File: config.mk
export PLATFORM = asap7
export DESIGN_NAME = led_pattern_sequencer
export DESIGN_NICKNAME = d
export VERILOG_FILES = /design/src/rtl/led_pkg.sv /design/src/rtl/btn_debounce.sv /design/src/rtl/led_pattern_sequencer.sv
export SDC_FILE = /design/constraint.sdc
export NUM_CORES = 1
export LEC_CHECK = 0
export ABC_CLOCK_PERIOD_IN_PS = 750
export BUFFER_PORTS_ARGS = -buffer_cell BUFx4_ASAP7_75t_R
export CORE_MARGIN = 1.2
export CORE_UTILIZATION = 40
export CORNER = TC
export CTS_CLUSTER_SIZE = 28
export DETAILED_ROUTE_END_ITERATION = 10
export SYNTH_ARGS = -nofsm -noshare
export SYNTH_HDL_FRONTEND = slang
export SYNTH_SLANG_ARGS = --single-unit
File: constraint.sdc
# times in ps, capacitances in fF
create_clock -name clk -period 750 [get_ports clk]
set_input_delay 0 -clock clk [delete_from_list [all_inputs] [get_ports clk]]
set_output_delay 0 -clock clk [all_outputs]
set_load 10 [all_outputs]
File: src/rtl/led_pkg.sv
// Purpose : shared constants, FSM state encoding and a width helper for the LED sequencer.
// Latency : n/a (declarations only).
// Backpressure : n/a.
package led_pkg;

   localparam int LED_BITS = 8;

   typedef enum logic {
      RUN   = 1'b0,
      BLANK = 1'b1
   } state_t;

   // Smallest r with 2**r >= value; used for counter and index widths.
   function automatic int clog2(input int value);
      int r;
      r = 0;
      while ((1 << r) < value) begin
         r = r + 1;
      end
      return r;
   endfunction

endpackage

File: src/rtl/btn_debounce.sv
// Purpose : synchronise a raw button, debounce it, emit a one-cycle pulse on each debounced press.
// Latency : rise pulses 2 sync cycles + 2**DEBOUNCE_LOG2 stable cycles after the raw edge.
// Backpressure : none; the pulse is a strobe and is not held.
// Ports : clk, rst_n (async active-low), btn (raw, async), rise (one-cycle press strobe).
module btn_debounce
   import led_pkg::*;
#(
   parameter int DEBOUNCE_LOG2 = 16
) (
   input  logic clk,
   input  logic rst_n,
   input  logic btn,
   output logic rise
);

   logic                     sync_q1;
   logic                     sync_q2;
   logic                     level;
   logic [DEBOUNCE_LOG2-1:0] cnt;

   always_ff @(posedge clk or negedge rst_n) begin
      if (!rst_n) begin
         sync_q1 <= 1'b0;
         sync_q2 <= 1'b0;
         level   <= 1'b0;
         cnt     <= '0;
         rise    <= 1'b0;
      end else begin
         sync_q1 <= btn;
         sync_q2 <= sync_q1;
         rise    <= 1'b0;
         if (sync_q2 != level) begin
            // Last of 2**DEBOUNCE_LOG2 consecutive differing cycles: accept the new level.
            if (&cnt) begin
               level <= sync_q2;
               cnt   <= '0;
               rise  <= sync_q2;
            end else begin
               cnt <= cnt + 1'b1;
            end
         end else begin
            // Any bounce back to the current level restarts the qualification window.
            cnt <= '0;
         end
      end
   end

endmodule

File: src/rtl/led_pattern_sequencer.sv
// Purpose : share the 8-LED bank between NUM_SRC pattern sources with a blanked mode switch.
// Latency : led follows the active source with 1 cycle; mode changes only on BLANK->RUN.
// Backpressure : none; step_en/tick are strobes, button presses during BLANK are dropped.
// Ports : clk, rst_n, btn_in (raw button), auto_en (auto-cycle level), src_pattern (source i
//         at [i*8 +: 8]); step_en (advance strobe to active source), led, mode, tick.
module led_pattern_sequencer
   import led_pkg::*;
#(
   parameter int LOG2DELAY     = 22,
   parameter int DEBOUNCE_LOG2 = 16,
   parameter int NUM_SRC       = 4,
   parameter int BLANK_TICKS   = 2,
   parameter int AUTO_TICKS    = 64
) (
   input  logic                          clk,
   input  logic                          rst_n,
   input  logic                          btn_in,
   input  logic                          auto_en,
   input  logic [NUM_SRC*LED_BITS-1:0]   src_pattern,
   output logic [NUM_SRC-1:0]            step_en,
   output logic [LED_BITS-1:0]           led,
   output logic [clog2(NUM_SRC)-1:0]     mode,
   output logic                          tick
);

   localparam int MODE_W  = clog2(NUM_SRC);
   localparam int AUTO_W  = clog2(AUTO_TICKS + 1);
   localparam int BLANK_W = clog2(BLANK_TICKS + 1);

   localparam logic [AUTO_W-1:0]  AUTO_LAST  = AUTO_W'(AUTO_TICKS - 1);
   localparam logic [BLANK_W-1:0] BLANK_LAST = BLANK_W'(BLANK_TICKS - 1);
   localparam logic [MODE_W-1:0]  MODE_LAST  = MODE_W'(NUM_SRC - 1);

   logic [LOG2DELAY-1:0] presc_cnt;
   logic                 next_req;

   state_t               state;
   state_t               state_nxt;
   logic [MODE_W-1:0]    mode_nxt;
   logic [LED_BITS-1:0]  led_nxt;
   logic [AUTO_W-1:0]    auto_cnt;
   logic [AUTO_W-1:0]    auto_nxt;
   logic [BLANK_W-1:0]   blank_cnt;
   logic [BLANK_W-1:0]   blank_nxt;

   logic [LED_BITS-1:0]  pat_arr [NUM_SRC];
   logic [LED_BITS-1:0]  active_pat;
   logic                 auto_expire;

   // Free-running prescaler; tick is the all-ones cycle so the first one lands at 2**LOG2DELAY-1.
   always_ff @(posedge clk or negedge rst_n) begin
      if (!rst_n) begin
         presc_cnt <= '0;
      end else begin
         presc_cnt <= presc_cnt + 1'b1;
      end
   end

   assign tick = &presc_cnt;

   btn_debounce #(
      .DEBOUNCE_LOG2 (DEBOUNCE_LOG2)
   ) u_btn_debounce (
      .clk   (clk),
      .rst_n (rst_n),
      .btn   (btn_in),
      .rise  (next_req)
   );

   for (genvar i = 0; i < NUM_SRC; i++) begin : g_pat
      assign pat_arr[i] = src_pattern[i*LED_BITS +: LED_BITS];
   end

   assign active_pat  = pat_arr[mode];
   assign auto_expire = auto_en && tick && (auto_cnt == AUTO_LAST);

   always_comb begin
      state_nxt = state;
      mode_nxt  = mode;
      led_nxt   = '0;
      auto_nxt  = auto_cnt;
      blank_nxt = blank_cnt;
      step_en   = '0;
      unique case (state)
         RUN: begin
            step_en[mode] = tick;
            led_nxt       = active_pat;
            if (auto_en && tick) begin
               auto_nxt = auto_cnt + 1'b1;
            end
            // Button and auto expiry together still make a single advance.
            if (next_req || auto_expire) begin
               state_nxt = BLANK;
               led_nxt   = '0;
               blank_nxt = '0;
               auto_nxt  = '0;
            end
         end
         BLANK: begin
            // next_req is deliberately ignored here: presses while blanked are not queued.
            if (tick) begin
               blank_nxt = blank_cnt + 1'b1;
               if (blank_cnt == BLANK_LAST) begin
                  state_nxt = RUN;
                  blank_nxt = '0;
                  mode_nxt  = (mode == MODE_LAST) ? '0 : mode + 1'b1;
               end
            end
         end
         default: begin
            state_nxt = RUN;
         end
      endcase
   end

   // led_nxt stays 0 on the BLANK->RUN cycle, so the new source shows one cycle after mode.
   always_ff @(posedge clk or negedge rst_n) begin
      if (!rst_n) begin
         state     <= RUN;
         mode      <= '0;
         led       <= '0;
         auto_cnt  <= '0;
         blank_cnt <= '0;
      end else begin
         state     <= state_nxt;
         mode      <= mode_nxt;
         led       <= led_nxt;
         auto_cnt  <= auto_nxt;
         blank_cnt <= blank_nxt;
      end
   end

endmodule

==> summary.txt, run 1 <==
Core Box Area - 109 um^2
DP HPWL - 554 um
worst hold margin - 3.86 ps
fmax - 2.72 GHz
Crit Path Class - register to output port
RSZ-0062 raised after global routing - false
initial core utilization - 41.8%
Wirelength per Cell - 1.55 um
critical path peak fanout - 10
final setup fails - 0
Syn Area/Cell - 0.156 um^2
worst path required time - 750 ps
Yosys warnings - 1
DR vias/cell - 6.07
max-slew violations - 0
number of global-route vias before repair - 2920
Critical Path Start Type - register
clock-pin slew on the worst setup and hold paths - 31 ps
post-synthesis register bit count - 62
Post CTS Setup Buffer Count - 0
GRT overflow - 0
M3 wire len - 351 um
outcome - completed
actual slew at the worst max-slew pin - 142 ps
# fillers - 565
Tot Pwr - 143 uW
Clock Tree Buf Depth - 2
total wire length - 776 um
Port Buffers - 50
asr flop ratio synth - 100%
Die H - 13.0 um
reg2reg start - presc_cnt[0]
area of the multi-input gates - 20.0 um^2
Max VDD drop - 1.07 mV
Leak - 42.1 nW
share of layout cells above drive strength 1 - 35.8%
Via Count - 3037
Pwr Density - 2490 mW/mm^2
HP Class - input port to asynchronous set/reset pin
Antenna Cells - 0
fin area - 57.4 um^2
io pins - 51
post-synth design cell area - 45.4 um^2
Final #Nets - 455
worst slack at placement - 418 ps
Die ar. - 170 um^2
Synth area leaders - DFFASRHQNx1 (52%), AND2x2 (6.2%), XOR2x2 (5.3%)
Initial DRC Count - 79
largest net degree at the start of global routing - 63
clock tree from TritonCTS - done
Synth top area share - 51.8%
DRT Pass-1 Iters - 2
M4 routed WL - 52 um
dpl cell area - 54.5 um^2
Clock Sinks - 62
Die Wd - 13.0 um
WL M2 - 323 um
clock root buffer - BUFx2
Top FF cell, synth - DFFASRHQNx1
final core utilization - 52.9%
hold violation count in the final report - 0
cell row count - 38
Num CTS Buffers - 9
fin cells - 500
Worst Slack Setup Final - 382 ps
DR top layer - M5
Yosys cell types - 26
Setup crit start - presc_cnt[0]
Reg area - 23.5 um^2
largest area contributor in the netlist - DFFASRHQNx1
GR Util All Layers - 6.02%
# placed instances - 468
critical path arrival - 368 ps
Tcrit/Tclk final - 49.0%
P&R area growth vs syn - 26.6%
DR DRC count - 0
hold buffers post-CTS - 16
Clock Skew - 6.72 ps
Max-Cap Viols - 0
commonest cells in the netlist - DFFASRHQNx1 (62), AND2x2 (32), AO21x1 (27)
H-tree lvl count - 3
Tmin final - 368 ps
most numerous cell in the Yosys netlist - DFFASRHQNx1
sequential area share after synthesis - 51.8%
CP Capture Type - output port
worst-skew pair later-pin latency - 63 ps
setup TNS - 0 ps
first-pass GRT wire length - 1320 um
GPL Wtd Cong - 0.528
Post-Synthesis Cells - 291
Final ANT Viol Nets - 0
Relative slew margins - 55.7%
-- sequential cells by signal, indices dropped and copies added, names as in the netlist --
name / count
state: 1
u_btn_debounce.sync_q2: 1
blank_cnt: 2
presc_cnt: 22
u_btn_debounce.level: 1
auto_cnt: 7
mode: 2
u_btn_debounce.rise: 1
u_btn_debounce.cnt: 16
u_btn_debounce.sync_q1: 1
led: 8
-- report_power, final --
part | internal [mW] | switching (mW)
clock | 0.0353 | 0.0348
sequential | 0.0567 | 0.000624
combinational | 0.00861 | 0.00680
-- cells by family (layout without fill, tap and decap cells) --
| family | Yosys count | count (layout) | synth area share (%) |
|---|---|---|---|
| AO/OA/AOI/OAI | 53 | 53 | 12.3 |
| XOR/XNOR | 19 | 19 | 6.75 |
| buffers and inverters | 31 | 103 | 3.95 |
| flip-flops | 62 | 62 | 51.8 |
| other | 1 | 62 | 0.0964 |
| AND/OR/NAND/NOR | 125 | 125 | 25.1 |
-- placed cells by master, fill, tap and decap left out --
master / synthesis / final
AND2x2: 32 / 32
AND3x1: 22 / 22
AND4x1: 4 / 4
AO21x1: 27 / 27
AO31x2: 1 / 1
AO32x1: 1 / 1
AOI21x1: 7 / 7
BUFx10: 0 / 2
BUFx2: 8 / 26
BUFx4: 0 / 50
BUFx8: 0 / 3
DFFASRHQNx1: 62 / 62
INVx1: 21 / 21
INVx5: 0 / 1
NAND2x1: 15 / 15
NOR2x1: 5 / 5
NOR3x1: 2 / 2
OA211x2: 5 / 5
OA21x2: 3 / 3
OA31x2: 1 / 1
OAI21x1: 8 / 8
OR2x2: 10 / 10
OR3x1: 21 / 21
OR4x1: 11 / 11
OR5x1: 3 / 3
TIEHIx1: 1 / 62
XNOR2x1: 1 / 1
XNOR2x2: 3 / 3
XOR2x2: 15 / 15
-- worst paths after layout --
| check | endpoint | slack [ps] | cells past startpoint |
|---|---|---|---|
| worst max register to register | presc_cnt[20] | 409 | 5 |
| worst min-delay path | led[1] | 4 | 5 |
| min in group clk | led[2] | 8 | 5 |
| worst min register to register | u_btn_debounce.sync_q2 | 46 | 1 |
| worst max-delay path | step_en[1] | 382 | 5 |
| max in group asynchronous | presc_cnt[8] | 699 | 5 |
-- cell type report --
type | instances | area share, %
tie cells | 62 | 4.72
multi-input cells | 197 | 34.9
inverters | 21 | 1.60
well taps | 76 | 3.86
flip-flops and latches | 62 | 40.9
repair buffers | 66 | 11.1
clock buffers | 15 | 2.72
clock inverters | 1 | 0.178
-- worst max-delay path, stage by stage, from the launching register on --
cell and delay, ps:
DFFASRHQNx1 81, OR5x1 70, OR2x2 46, NOR3x1 32, AND4x1 36, BUFx4 36
-- metal layers --
metal / track usage (%) / up-vias
M7: 0 / -
M6: 0 / 0
M5: 3.30 / 0
M4: 2.13 / 38
M3: 10.8 / 121
M2: 13.7 / 1695
M1: - / 1183
Note: power is estimated with default switching activity, not from simulation.
==> run 2: changes to the inputs <==
ABC_CLOCK_PERIOD_IN_PS = 300   (was 750)
clock period = 300 ps   (was 750 ps; I/O delays follow)
==> summary.txt, run 2 (synthesis gave the netlist of run 1 again) <==
H-tree lvl count - 3 (unchanged)
DR vias/cell - 5.91 (was 6.07)
Tot Pwr - 343 uW (was 143 uW)
Leak - 52.1 nW (was 42.1 nW)
RSZ-0062 raised after global routing - true (was false)
initial core utilization - 41.8% (unchanged)
switch share - 31.0% (was 29.5%)
worst-skew pair later-pin latency - 62 ps (was 63 ps)
clock tree from TritonCTS - done (unchanged)
Worst Slack Setup Final - -0.0323 ps (was 382 ps)
CP Capture Type - output port (unchanged)
cell row count - 38 (unchanged)
dpl cell area - 57.1 um^2 (was 54.5 um^2)
clock root buffer - BUFx2 (unchanged)
final setup fails - 1 (was 0)
critical path peak fanout - 6 (was 10)
P&R area growth vs syn - 35.8% (was 26.6%)
largest net degree at the start of global routing - 63 (unchanged)
Final ANT Viol Nets - 0 (unchanged)
Reg power frac - 41.5% (was 40.1%)
HP Class - input port to asynchronous set/reset pin (unchanged)
clock-pin slew on the worst setup and hold paths - 31 ps (about the same)
failing checks - setup timing
M4 routed WL - 61 um (was 52 um)
io pins - 51 (unchanged)
M3 wire len - 408 um (was 351 um)
Max VDD drop - 2.13 mV (was 1.07 mV)
Tcrit/Tclk final - 100%
outcome - finished, violations left (was completed)
Die ar. - 170 um^2 (unchanged)
critical path arrival - 300 ps (was 368 ps)
max-slew violations - 0 (unchanged)
WL M2 - 321 um (was 323 um)
Int Power - 237 uW (was 101 uW)
Clock Sinks - 62 (unchanged)
largest register by flop count - presc_cnt (unchanged)
max reg flops - 22 (unchanged)
actual slew at the worst max-slew pin - 123 ps (was 142 ps)
Tmin final - 300 ps
Relative slew margins - 61.4% (was 55.7%)
r2r setup slk - 4 ps (was 409 ps)
Via Count - 3203 (was 3037)
first-pass GRT wire length - 1370 um (was 1320 um)
Final #Nets - 498 (was 455)
Die H - 13.0 um (unchanged)
# fillers - 590 (was 565)
Core Box Area - 109 um^2 (unchanged)
Max-Cap Viols - 0 (unchanged)
Die Wd - 13.0 um (unchanged)
combinational share of power - 11.9% (was 10.8%)
DRT Pass-1 Iters - 4 (was 2)
total wire length - 843 um (was 776 um)
r2r endpoint - auto_cnt[3] (was presc_cnt[20])
share of layout cells above drive strength 1 - 42.7% (was 35.8%)
Clock Tree Buf Depth - 2 (unchanged)
Psw - 106 uW (was 42.2 uW)
top flop regs - presc_cnt: 22 flops, u_btn_debounce.cnt: 16 flops, led: 8 flops (unchanged)
Port Buffers - 50 (unchanged)
hold violation count in the final report - 0 (unchanged)
GRT overflow - 0 (unchanged)
worst r2r path cells - 7 (was 5)
DR DRC count - 0 (unchanged)
Clock Skew - 5.70 ps (was 6.72 ps)
Wirelength per Cell - 1.56 um (was 1.55 um)
fmax - 3.33 GHz
Antenna Cells - 0 (unchanged)
most frequent cells in the layout - DFFASRHQNx1 (62), TIEHIx1 (62), BUFx4 (45), BUFx3 (41), AND2x2 (32) (was DFFASRHQNx1 (62), TIEHIx1 (62), BUFx4 (50), AND2x2 (32), AO21x1 (27))
GR Util All Layers - 6.35% (was 6.02%)
setup TNS - -0.0323 ps (was 0 ps)
reg2reg start - presc_cnt[18] (was presc_cnt[0])
worst path required time - 300 ps (was 750 ps)
fin area - 61.6 um^2 (was 57.4 um^2)
Num CTS Buffers - 9 (unchanged)
Clock power frac - 46.6% (was 49.1%)
DP HPWL - 592 um (was 554 um)
Initial DRC Count - 47 (was 79)
Crit Path Class - register to output port (unchanged)
GPL Wtd Cong - 0.556 (was 0.528)
Pwr Density - 5580 mW/mm^2 (was 2490 mW/mm^2)
Critical Path Start Type - register (unchanged)
fin cells - 542 (was 500)
# placed instances - 496 (was 468)
number of global-route vias before repair - 3064 (was 2920)
## run 2: changes by cell type in the layout (fill, tap and decap cells not counted), sizes merged
| cell | previous run | this run |
|---|---|---|
| INV | 22 | 23 |
| BUF | 81 | 121 |
| OA21 | 3 | 4 |
## run 2: repair_timing
item                                   4_1_cts  5_1_grt
gates cloned                                 0        1
endpoints found under the hold margin       71        0
hold buffers                                16        0
setup endpoints to repair                    5       11
pin swaps                                    5        5
setup buffers                                9        5
## run 2: per-stage QoR
| step | utilization [%] | worst slack (ps) | hold WS, ps |
|---|---|---|---|
| CTS | 56.1 | -4.74 | 5.29 |
| global placement | 52.6 | 7.86 | 12.7 |
| detailed placement | 52.6 | 3.52 | 12.7 |
| global route | 56.7 | -13.7 | 1.51 |
| finish | 56.7 | -0.0323 | 1.39 |
| floorplan | - | -20.4 | -21.2 |
## run 2: worst max path at each step
stage | startpoint | slack [ps] | end | cells after the start
finish | presc_cnt[4] | -0.03 | step_en[1] | 5
global route | presc_cnt[18] | -14 | step_en[2] | 5
CTS | presc_cnt[0] | -5 | step_en[1] | 5
detailed placement | presc_cnt[4] | 4 | presc_cnt[11] | 6
global placement | presc_cnt[4] | 8 | presc_cnt[11] | 6
floorplan | presc_cnt[1] | -20 | presc_cnt[20] | 6
## run 2: worst max-delay path, stage by stage, from the launching register on
cell and delay [ps]:
DFFASRHQNx1 65, OR5x1 56, OR2x6 34, NOR3x2 18, AND4x2 39, BUFx6f 24
## run 2: cell type report
type | instances | area [um^2] | share of cell area (%)
Clock buffer | 13 | 1.28 | 2.08
Sequential cell | 62 | 23.5 | 38.2
Tie cell | 62 | 2.71 | 4.40
Multi-Input combinational cell | 198 | 20.5 | 33.3
Clock inverter | 2 | 0.175 | 0.284
Tap cell | 76 | 2.22 | 3.60
Inverter | 21 | 0.919 | 1.49
Timing Repair Buffer | 108 | 10.3 | 16.7
## run 2: power by group through the flow
| stage | Clock, mW | Combinational, mW | Sequential (mW) |
|---|---|---|---|
| global placement | 0 | 0.0365 | 0.148 |
| floorplan | 0 | 0.0171 | 0.148 |
| detailed placement | 0 | 0.0367 | 0.148 |
| finish | 0.160 | 0.0407 | 0.143 |
| global route | 0.172 | 0.0433 | 0.143 |
| CTS | 0.163 | 0.0407 | 0.143 |
## run 2: metal layers
metal	vias up	track usage, %	share of wire (%)
M1	1268	-	-
M3	141	12.5	48
M5	0	3.47	6.0
M6	0	0	0
M7	-	0	0
M4	44	1.73	7.2
M2	1750	13.6	38
==> run 3: changes to the inputs <==
CORE_MARGIN = 1   (was 1.2)
==> summary.txt, run 3 (synthesis gave the netlist of run 1 again) <==
outcome - finished, violations left (unchanged)
failing checks - setup timing (unchanged)
critical path arrival - 306 ps (was 300 ps)
Crit Path Class - register to output port (unchanged)
final setup fails - 5 (was 1)
Max stage delay on crit path - 68 ps (was 65 ps)
H-tree lvl count - 3 (unchanged)
Clock Tree Buf Depth - 2 (unchanged)
Clock Sinks - 62 (unchanged)
initial core utilization - 40.7% (was 41.8%)
hold violation count in the final report - 0 (unchanged)
actual slew at the worst max-slew pin - 131 ps (was 123 ps)
Psw - 107 uW (was 106 uW)
Int Power - 238 uW (was 237 uW)
GR Util All Layers - 6.47% (was 6.35%)
DR DRC count - 0 (unchanged)
Initial DRC Count - 83 (was 47)
largest net degree at the start of global routing - 63 (unchanged)
largest register by flop count - presc_cnt (unchanged)
worst slack at placement - 4.31 ps (was 3.52 ps)
clock-pin slew on the worst setup and hold paths - 32 ps (was 31 ps)
Final ANT Viol Nets - 0 (unchanged)
DR vias/cell - 5.98 (was 5.91)
Crit-path slowest cell - DFFASRHQNx1 (unchanged)
Wirelength per Cell - 1.48 um (was 1.56 um)
GPL Wtd Cong - 0.550 (was 0.556)
Leak - 51.8 nW (was 52.1 nW)
Antenna Cells - 0 (unchanged)
cell row count - 39 (was 38)
crit-path cells - OR5x1, OR2x6, NOR3x2, AND4x2, BUFx6f (unchanged)
Max VDD drop - 2.28 mV (was 2.13 mV)
Die H - 12.6 um (was 13.0 um)
Port Buffers - 50 (unchanged)
max reg flops - 22 (unchanged)
top flop regs - presc_cnt: 22 flops, u_btn_debounce.cnt: 16 flops, led: 8 flops (unchanged)
first-pass GRT wire length - 1370 um (about the same)
CP Capture Type - output port (unchanged)
worst path bufs/invs - 1 (unchanged)
DRT Pass-1 Iters - 4 (unchanged)
Worst Slack Setup Final - -5.92 ps (was -0.0323 ps)
worst path required time - 300 ps (about the same)
Tot Pwr - 345 uW (was 343 uW)
Critical Path Start Type - register (unchanged)
CP delay by family, top - simple AND/OR/NAND/NOR gates (unchanged)
GRT overflow - 0 (unchanged)
Reg power frac - 41.4% (was 41.5%)
Pwr Density - 5610 mW/mm^2 (was 5580 mW/mm^2)
share of layout cells above drive strength 1 - 42.7% (unchanged)
P&R area growth vs syn - 35.6% (was 35.8%)
Max-Cap Viols - 0 (unchanged)
Die ar. - 160 um^2 (was 170 um^2)
DP HPWL - 573 um (was 592 um)
Tmin final - 306 ps (was 300 ps)
HP Class - input port to asynchronous set/reset pin (unchanged)
Tcrit/Tclk final - 102% (was 100%)
Relative slew margins - 59.1% (was 61.4%)
fmax - 3.27 GHz (was 3.33 GHz)
total wire length - 805 um (was 843 um)
fin area - 61.5 um^2 (was 61.6 um^2)
most frequent cells in the layout - DFFASRHQNx1 (62), TIEHIx1 (62), BUFx4 (45), BUFx3 (41), AND2x2 (32) (unchanged)
dpl cell area - 57.0 um^2 (was 57.1 um^2)
Core Box Area - 111 um^2 (was 109 um^2)
Num CTS Buffers - 9 (unchanged)
clock root buffer - BUFx2 (unchanged)
worst-skew pair later-pin latency - 63 ps (was 62 ps)
Clock power frac - 46.8% (was 46.6%)
number of global-route vias before repair - 3083 (was 3064)
Clock Skew - 6.73 ps (was 5.70 ps)
combinational share of power - 11.8% (was 11.9%)
io pins - 51 (unchanged)
critical path peak fanout - 6 (unchanged)
Via Count - 3251 (was 3203)
Die Wd - 12.6 um (was 13.0 um)
clock tree from TritonCTS - done (unchanged)
RSZ-0062 raised after global routing - true (unchanged)
switch share - 31.1% (was 31.0%)
max-slew violations - 0 (unchanged)
Final #Nets - 497 (was 498)
-- run 3: power by group through the flow --
stage / registers [mW] / clock network [mW] / logic, mW
2_1_floorplan: 0.148 / 0 / 0.0171
3_3_place_gp: 0.148 / 0 / 0.0350
3_5_place_dp: 0.148 / 0 / 0.0352
4_1_cts: 0.143 / 0.163 / 0.0392
5_1_grt: 0.143 / 0.171 / 0.0433
6_report: 0.143 / 0.162 / 0.0407
-- run 3: area by class of cell --
| cell class | instances | area [um^2] |
|---|---|---|
| inverter | 21 | 0.919 |
| fill | 586 | 49.9 |
| clock inverter | 2 | 0.175 |
| clock buffer | 14 | 1.33 |
| tap | 78 | 2.27 |
| tie | 62 | 2.71 |
| multi-input combinational | 197 | 20.3 |
| timing repair buffer | 108 | 10.3 |
| sequential | 62 | 23.5 |
-- run 3: timing repair --
item,in CTS,in global routing
pin swaps,3,6
cloned,0,0
hold buffers,16,0
setup buffers,8,8
endpoints found under the hold margin,71,0
endpoints found under the setup margin,5,8
-- run 3: worst paths after layout --
check,startpoint,to,slack (ps),cells after the start
setup / recovery,presc_cnt[4],step_en[3],-6,5
hold / removal,rst_n,u_btn_debounce.cnt[6],3,5
setup reg to reg,presc_cnt[4],led[2],-0.5,7
hold reg to reg,u_btn_debounce.sync_q1,u_btn_debounce.sync_q2,46,1
max in group asynchronous,rst_n,presc_cnt[18],244,5
min in group clk,src_pattern[30],led[6],7,5
-- run 3: per-stage QoR --
| step | util (%) | hold WS [ps] | cells | TNS [ps] |
|---|---|---|---|---|
| 2_1_floorplan | - | -21.2 | 352 | -108 |
| 3_3_place_gp | 51.1 | 12.6 | 496 | 0 |
| 3_5_place_dp | 51.1 | 12.6 | 496 | 0 |
| 4_1_cts | 54.5 | 4.49 | 536 | -27.3 |
| 5_1_grt | 55.2 | 1.78 | 544 | -139 |
| 6_report | 55.2 | 3.42 | 544 | -23.5 |
-- run 3: layer usage --
metal  global-route usage, %  wire (um)  vias up
M4                      1.96         53       41
M3                      12.5        396      143
M5                      3.35         46        0
M6                         0          0        0
M2                      14.2        308     1801
M1                         -          -     1266
M7                         0          0        -
-- run 3: tightest hold or removal path, stage by stage --
cell and delay [ps]:
BUFx2 13, BUFx2 15, BUFx2 15, BUFx4 21, BUFx8 35
